File: src/rtl/rx_time_parser.sv
// Parses "T"/"t" + YYMMDDWHHMMSS + CR/LF from the UART Rx byte stream into BCD time registers.
// Latency: setStrobe two clocks after the terminator is sampled when rtcBusy is low; errStrobe one clock after the rejecting event.
// Backpressure: no Rx flow control; bytes arriving while parseBusy is high are dropped, and ISSUE stalls while rtcBusy is high.
module rx_time_parser #(
    parameter int TIMEOUT = 50000000
) (
    input  logic       clk,
    input  logic       rst,
    input  logic [7:0] rxData,
    input  logic       rxValid,
    input  logic       rtcBusy,
    output logic       setStrobe,
    output logic       errStrobe,
    output logic       parseBusy,
    output logic [7:0] secData,
    output logic [7:0] minData,
    output logic [7:0] hrsData,
    output logic [7:0] dateData,
    output logic [7:0] monData,
    output logic [7:0] yrData,
    output logic [7:0] dayData
);

    localparam int             CW       = $clog2(TIMEOUT + 1);
    localparam logic [CW-1:0]  TMO_LAST = CW'(TIMEOUT - 1);
    localparam int             NDIG     = 13;

    typedef enum logic [2:0] {
        IDLE,
        DIGITS,
        WAIT_TERM,
        CHECK,
        ISSUE,
        DISCARD
    } state_t;

    state_t          state_q;
    logic [3:0]      cnt_q;
    logic [CW-1:0]   tmo_q;
    logic [3:0]      dig_q [NDIG];

    logic            set_q;
    logic            err_q;
    logic            busy_q;
    logic [7:0]      sec_q, min_q, hrs_q, date_q, mon_q, yr_q, day_q;

    logic            is_cmd;
    logic            is_digit;
    logic            is_term;
    logic            range_ok;

    // Byte classification of the current Rx byte.
    always_comb begin
        is_cmd   = (rxData == 8'h54) || (rxData == 8'h74);
        is_digit = (rxData >= 8'h30) && (rxData <= 8'h39);
        is_term  = (rxData == 8'h0D) || (rxData == 8'h0A);
    end

    // Range check of the buffered fields; buffer order is Y Y M M D D W H H M M S S.
    // Every stored nibble is already 0-9, so only field limits need testing.
    always_comb begin
        range_ok = 1'b1;
        // month 01-12
        if (!(((dig_q[2] == 4'd0) && (dig_q[3] != 4'd0)) ||
              ((dig_q[2] == 4'd1) && (dig_q[3] <= 4'd2))))
            range_ok = 1'b0;
        // date 01-31
        if (!(((dig_q[4] == 4'd0) && (dig_q[5] != 4'd0)) ||
              (dig_q[4] == 4'd1) || (dig_q[4] == 4'd2) ||
              ((dig_q[4] == 4'd3) && (dig_q[5] <= 4'd1))))
            range_ok = 1'b0;
        // day of week 1-7
        if ((dig_q[6] == 4'd0) || (dig_q[6] > 4'd7))
            range_ok = 1'b0;
        // hours 00-23
        if (!((dig_q[7] <= 4'd1) || ((dig_q[7] == 4'd2) && (dig_q[8] <= 4'd3))))
            range_ok = 1'b0;
        // minutes and seconds 00-59
        if ((dig_q[9] > 4'd5) || (dig_q[11] > 4'd5))
            range_ok = 1'b0;
    end

    // Parser FSM: state, digit buffer, inter-byte timeout, registered strobes and time registers.
    always_ff @(posedge clk) begin
        if (!rst) begin
            state_q <= IDLE;
            cnt_q   <= 4'd0;
            tmo_q   <= '0;
            for (int i = 0; i < NDIG; i++) dig_q[i] <= 4'd0;
            set_q   <= 1'b0;
            err_q   <= 1'b0;
            busy_q  <= 1'b0;
            sec_q   <= 8'h00;
            min_q   <= 8'h00;
            hrs_q   <= 8'h00;
            yr_q    <= 8'h00;
            date_q  <= 8'h01;
            mon_q   <= 8'h01;
            day_q   <= 8'h01;
        end else begin
            set_q <= 1'b0;
            err_q <= 1'b0;
            case (state_q)
                IDLE: begin
                    tmo_q <= '0;
                    if (rxValid && is_cmd) begin
                        state_q <= DIGITS;
                        cnt_q   <= 4'd0;
                    end
                end

                DIGITS, WAIT_TERM, DISCARD: begin
                    if (rxValid) begin
                        tmo_q <= '0;
                        if (state_q == DIGITS) begin
                            if (is_digit) begin
                                for (int i = 0; i < NDIG; i++)
                                    if (cnt_q == 4'(i)) dig_q[i] <= rxData[3:0];
                                cnt_q <= cnt_q + 4'd1;
                                if (cnt_q == 4'(NDIG - 1)) state_q <= WAIT_TERM;
                            end else if (is_term) begin
                                err_q   <= 1'b1;
                                state_q <= IDLE;
                            end else begin
                                state_q <= DISCARD;
                            end
                        end else if (state_q == WAIT_TERM) begin
                            if (is_term) begin
                                state_q <= CHECK;
                                busy_q  <= 1'b1;
                            end else begin
                                state_q <= DISCARD;
                            end
                        end else if (is_term) begin
                            err_q   <= 1'b1;
                            state_q <= IDLE;
                        end
                    end else if (tmo_q == TMO_LAST) begin
                        // Stalled command: abandon it.
                        tmo_q   <= '0;
                        err_q   <= 1'b1;
                        state_q <= IDLE;
                    end else begin
                        tmo_q <= tmo_q + CW'(1);
                    end
                end

                CHECK: begin
                    tmo_q <= '0;
                    if (range_ok) begin
                        state_q <= ISSUE;
                    end else begin
                        err_q   <= 1'b1;
                        busy_q  <= 1'b0;
                        state_q <= IDLE;
                    end
                end

                ISSUE: begin
                    tmo_q <= '0;
                    if (!rtcBusy) begin
                        yr_q    <= {dig_q[0],  dig_q[1]};
                        mon_q   <= {dig_q[2],  dig_q[3]};
                        date_q  <= {dig_q[4],  dig_q[5]};
                        day_q   <= {4'd0,      dig_q[6]};
                        hrs_q   <= {dig_q[7],  dig_q[8]};
                        min_q   <= {dig_q[9],  dig_q[10]};
                        sec_q   <= {dig_q[11], dig_q[12]};
                        set_q   <= 1'b1;
                        busy_q  <= 1'b0;
                        state_q <= IDLE;
                    end
                end

                default: begin
                    tmo_q   <= '0;
                    busy_q  <= 1'b0;
                    state_q <= IDLE;
                end
            endcase
        end
    end

    assign setStrobe = set_q;
    assign errStrobe = err_q;
    assign parseBusy = busy_q;
    assign secData   = sec_q;
    assign minData   = min_q;
    assign hrsData   = hrs_q;
    assign dateData  = date_q;
    assign monData   = mon_q;
    assign yrData    = yr_q;
    assign dayData   = day_q;

endmodule

File: config.mk
export PLATFORM = ihp-sg13g2
export DESIGN_NAME = rx_time_parser
export DESIGN_NICKNAME = d
export VERILOG_FILES = /design/src/rtl/rx_time_parser.sv
export SDC_FILE = /design/constraint.sdc
export NUM_CORES = 1
export LEC_CHECK = 0
export BUFFER_PORTS_ARGS = -buffer_cell sg13g2_buf_2
export CAP_MARGIN = 20
export CORE_MARGIN = 30
export CORE_UTILIZATION = 50
export DETAILED_ROUTE_END_ITERATION = 7
export PLACE_DENSITY = 0.79
export SYNTH_ARGS = -nofsm -noshare
export SYNTH_HDL_FRONTEND = slang
export SYNTH_SLANG_ARGS = --single-unit
export TNS_END_PERCENT = 100
File: constraint.sdc
create_clock -name clk -period 2.35 [get_ports clk]
set_input_delay 0.705 -clock clk [delete_from_list [all_inputs] [get_ports clk]]
set_output_delay 0.705 -clock clk [all_outputs]
set_load 0.01 [all_outputs]
Word-level counts from Yosys, hierarchy flattened
Memory sizes are Yosys's and may differ from the RTL's. A register that Yosys moved wholly into a read port is not among the register bits. Cells that the tools add are included.

Register bits after elaboration: 80. Bits in latches: 0. Memory bits (writable): 52. ROM bits: 0. Input port bits: 12. Output and inout bits: 59. Logic and storage cells: 259. Memories kept: 1.

Add/sub/neg operators: 2. Multipliers: 0. Divide/modulo/power cells: 0. Order comparisons: 9. Eq/ne operators: 39. Shift-type cells: 0. Muxes and demuxes: 144. Bitwise operators: 17. Reduce and logical (&&, ||, !) cells: 35.

Memory list: dig_q (depth 13, bits a word 4, rd ports 13, clocked after Yosys merged registers in 4, write ports 13, RTL line 40) `logic [3:0] dig_q [NDIG];`.

Operators by type and width (number): 1-bit two-way mux (111); 4-bit two-way mux (17); 3-bit two-way mux (12); 26-bit by 1-bit adder with 26-bit output, second input constant (1); 26-bit == test, second input constant (1); 4-bit by 2-bit == test with 1-bit output, second input constant (5); 4-bit == test, second input constant (5); 2-bit != test, second input constant (9); 4-bit by 3-bit == test with 1-bit output, second input constant (4); 8-bit by 4-bit == test with 1-bit output, second input constant (2); 8-bit by 7-bit == test with 1-bit output, second input constant (2); 4-bit zero test (4); 1-bit bitwise OR (13); 4-bit by 1-bit == test with 1-bit output, second input constant (3); 4-bit by 3-bit > comparator with 1-bit output, second input constant (3); 3-bit one-hot mux with 4 select lines (1); 5-bit != test, second input constant (2); 5-bit AND reduction (2); 1-bit logical OR (9); 8-bit by 6-bit >= comparator with 1-bit output, second input constant (1); 4-bit by 1-bit <= comparator with 1-bit output, second input constant (2); 4-bit by 2-bit <= comparator with 1-bit output, second input constant (2); 8-bit by 6-bit <= comparator with 1-bit output, second input constant (1); 4-bit one-hot mux with 2 select lines (1); 17 further kinds (33).

Logic depth before layout (Yosys ltp)
An unclocked memory read counts as a cell.

Depth after elaboration: 12. Depth in mapped cells: 10. Mapped depth without buffers: 6.

Worst setup path before layout
Ideal clock, no wire load.

Kind: input port to flip-flop. Start: input rxValid. End: memory dig_q[4][0]. Library setup time: 0.122 ns. Arrival time: 1.728 ns. Path slack: 0.500 ns. Cell stages on the path: 8. Buffers on the path: 2. Cell sequence: buf_4 > nand2b_1 > nor3_1 > nor2b_2 > buf_8 > nand3_1 > nor2_2 > mux2_1.

RTL lines: start: declaration (RTL line 10) `input logic rxValid,`; end: declaration (RTL line 40).

Worst setup path after layout
Start: input rxData[2]. End: register state_q[1].

Cells in the longest elaborated chain, start to end: 7. Elaborated cells on any way between the ends: 20. Those cells by class: order compare: 2; eq/ne: 7; mux: 6; reduce/logical: 5.

Ends and longest elaborated chain: start: declaration (RTL line 9) `input logic [7:0] rxData,`; branches (longest 7 deep; another with 8-bit by 6-bit >= comparator with 1-bit output); end signal: assignment (RTL line 107) `state_q <= DIGITS;`; end signal: assignment (RTL line 120) `if (cnt_q == 4'(NDIG - 1)) state_q <= WAIT_TERM;`; end signal: assignment (RTL line 129) `state_q <= CHECK;`; end: declaration (RTL line 37) `state_t state_q;`.

Parallel ways; which one is timed is not known. A chain may end at the register's enable or synchronous reset.

==> flow_metrics.py <==
metrics = {
    "final_layout": {
        "diodes": 0,
        "drive_gt1_frac": 0.1370,
        "finalNetCount": 958,
        "synthToLayoutAreaGrowth_pct": 25.48,
        "post-route-util": 0.6329,
    },
    "grt": {
        "grt_pass1_wl_mm": 33.82,
        "grt_overflow_total": 0,
        "antenna_found_initial": 0,
        "grt_max_degree": 17,
        "grt.total_usage": 0.06377,
        "grt_pass1_vias": 5281,
    },
    "setup_path": {
        "crit_path_start_kind": "input port",
        "arrival_ns": 2.03,
        "critPathKind": "in2reg",
        "critPathRequiredTime_ns": 2.56,
        "cp_cell_sequence": "buf_2 -> o21ai_1 -> nand4_1 -> nor2b_2 -> buf_1 -> a221oi_1 -> and2_1 -> a221oi_1",
        "end_kind": "flop",
        "cp_slowest_cell": "nand4_1",
        "cp_common_cell": "a221oi_1",
        "critPathMaxStageDelay_ns": 0.26,
        "cp_max_fo": 8,
    },
    "sta": {
        "finalMaxSlewViolations": 0,
        "drv_fanout": 1,
        "hold_violations": 0,
        "layout_min_cycle_time_ns": 1.826,
        "rsz0062_at_grt": "no",
        "tightestPinTransition_ns": 0.3415,
        "setup_ws_ns": 0.5236,
        "max_freq_mhz": 547.5,
        "setup_viol": 0,
        "period_share": 0.7772,
        "finalClockSkew_ns": 0.01151,
        "tns_ns": 0,
        "max_slew_margin": 0.8638,
    },
    "clocking": {
        "clock_latency_ns": 0.37,
        "cts_made_buffers": 49,
        "clk_pin_slew_ns": 0.02,
        "cts_tree": "done",
        "root_buffer": "buf_8",
        "htreeDepth": 5,
        "postCtsSetupBuffers": 0,
        "cts.sink_count": 140,
        "clockBufferDepth": 3,
        "ctsHoldBuffers": 0,
        "cts-resized-gates": 0,
    },
    "floorplan": {
        "top_level_ports": 71,
        "initial_core_util": 0.5043,
        "die_w_um": 215.7,
        "die_y_um": 215.7,
        "row_count": 41,
        "die-area_um2": 46520,
        "nWellTaps": 0,
        "coreArea_um2": 24030,
    },
    "detailed_routing": {
        "totalWireLength_mm": 22.00,
        "vias_per_cell": 5.452,
        "routed-via-count": 5212,
        "firstDrtPassIters": 4,
        "drt_iter0_markers": 242,
        "wl_metal2_mm": 13.06,
        "wl_metal4_um": 583,
        "wl_metal3_mm": 8.350,
        "routedWlPerCell_um": 23.01,
        "drc": 0,
        "ant_nets": 0,
    },
    "synthesis": {
        "synth_top_area_frac": 0.5660,
        "ys_seq_area_frac": 0.5660,
        "synthCells": 691,
        "yosys.area.top_type": "dfrbpq_1",
        "syn_area_per_cell_um2": 17.54,
        "ys_warn_count": 1,
        "netlist_area_um2": 12120,
        "synthFlopType": "dfrbpq_1",
        "synth_most_common_cell": "dfrbpq_1",
        "ys_ff_latch": 140,
        "synthTopCellsByArea": "dfrbpq_1, nand2_1, a21oi_1",
        "ys_top_cells_by_count": "dfrbpq_1, nand2_1, a21oi_1",
        "yosysUniqueCellTypes": 37,
    },
    "power_and_ir_drop": {
        "combPwrFrac": 0.026,
        "power_switching_mw": 0.9781,
        "power_switching_share": 0.1554,
        "pwr-share-clk": 0.458,
        "p_leak_nw": 640.1,
        "power_density_nw_per_um2": 413.8,
        "peakVddDrop_uv": 4385,
        "power.internal_mw": 5.314,
        "seqPwrFrac": 0.516,
    },
    "run_status": {
        "outcome": "finished, violations left",
        "violations": "max-fanout violations",
    },
    "place": {
        "place_congestion": 0.4959,
        "numPortBuffers": 66,
        "place_ws_ns": 0.2051,
        "hpwlAfterDp_mm": 16.65,
    },
    "job": {
        "cap_violations": 0,
    },
    "min_path": {
        "min-delay-path-class": "reg2reg",
    },
}
cell usage in the layout, fill, tap and decap left out, drive strengths merged, types with 9 or more instances in the layout:
cell type	synthesis	final
o21ai	21	21
a21oi	69	69
nor3	10	10
inv	16	28
nor2	47	47
nor2b	9	9
nand2b	13	13
nand4	16	16
xor2	17	17
dfrbpq	140	140
buf	55	166
nand2	130	130
and2	40	40
tiehi	1	140
nand3	29	29
nor4	11	11
mux2	33	33
worst max-delay path: cells and delay by family:
family | cells | cell delay [ns]
and+or+nand+nor | 3 | 0.62
buffers and inverters | 2 | 0.28
AOI/OAI and AO/OA | 3 | 0.42
logic make-up after synthesis:
logic type	Yosys count	synth area share
flops	140	0.5660
buf+inv	71	0.04761
other cells	2	0.001198
mux	33	0.04941
compound gates	99	0.07740
xor+xnor	25	0.02994
simple gates	321	0.2285
registers in the layout, indices dropped and copies added (netlist names):
| name | count |
|---|---|
| cnt_q | 4 |
| hrsData | 8 |
| errStrobe | 1 |
| state_q | 3 |
| yrData | 8 |
| monData | 8 |
| minData | 8 |
| parseBusy | 1 |
| tmo_q | 26 |
| dayData | 4 |
| secData | 8 |
| setStrobe | 1 |
| dateData | 8 |
| dig_q | 52 |
routing by layer:
layer / track usage / share of wire
Metal3: 0.08718 / 0.38
Metal2: 0.1781 / 0.59
Metal4: 0 / 0.027
Metal5: 0 / 0
power by group through the flow:
stage / combinational (mW) / clock (mW) / sequential, mW
floorplan: 0.130 / 0 / 3.27
global placement: 0.154 / 0 / 3.27
global route: 0.183 / 3.02 / 3.25
CTS: 0.157 / 2.91 / 3.25
detailed placement: 0.156 / 0 / 3.27
finish: 0.162 / 2.88 / 3.25
stage by stage:
| stage | hold WS (ns) | total power, mW | instance area (um^2) | std cells |
|---|---|---|---|---|
| final | 0.2881 | 6.292 | 15210 | 956 |
| after floorplan | 0.2668 | 3.398 | 13150 | 833 |
| after global placement | 0.2782 | 3.427 | 13640 | 895 |
| after global routing | 0.2938 | 6.454 | 15210 | 956 |
| after detailed placement | 0.2847 | 3.430 | 13640 | 895 |
| after CTS | 0.2824 | 6.315 | 15210 | 956 |
worst paths after layout:
| path | startpoint | endpoint | slack (ns) | depth (start not counted) |
|---|---|---|---|---|
| setup / recovery | rxData[2] | state_q[1] | 0.52 | 8 |
| hold reg to reg | dig_q[0][1] | dig_q[0][1] | 0.29 | 2 |
| setup reg to reg | tmo_q[0] | tmo_q[1] | 0.75 | 7 |
| hold / removal | dig_q[0][1] | dig_q[0][1] | 0.29 | 2 |
area by class of cell:
cell class                 instances  area (um^2)
fill                            1195         8822
clock inverter                    12        65.32
inverter                          16        88.91
tie                              144         1045
timing repair buffer             117        976.1
clock buffer                      49         1504
multi-input combinational        478         4668
sequential                       140         6858
Power figures use the tool's default switching activity.
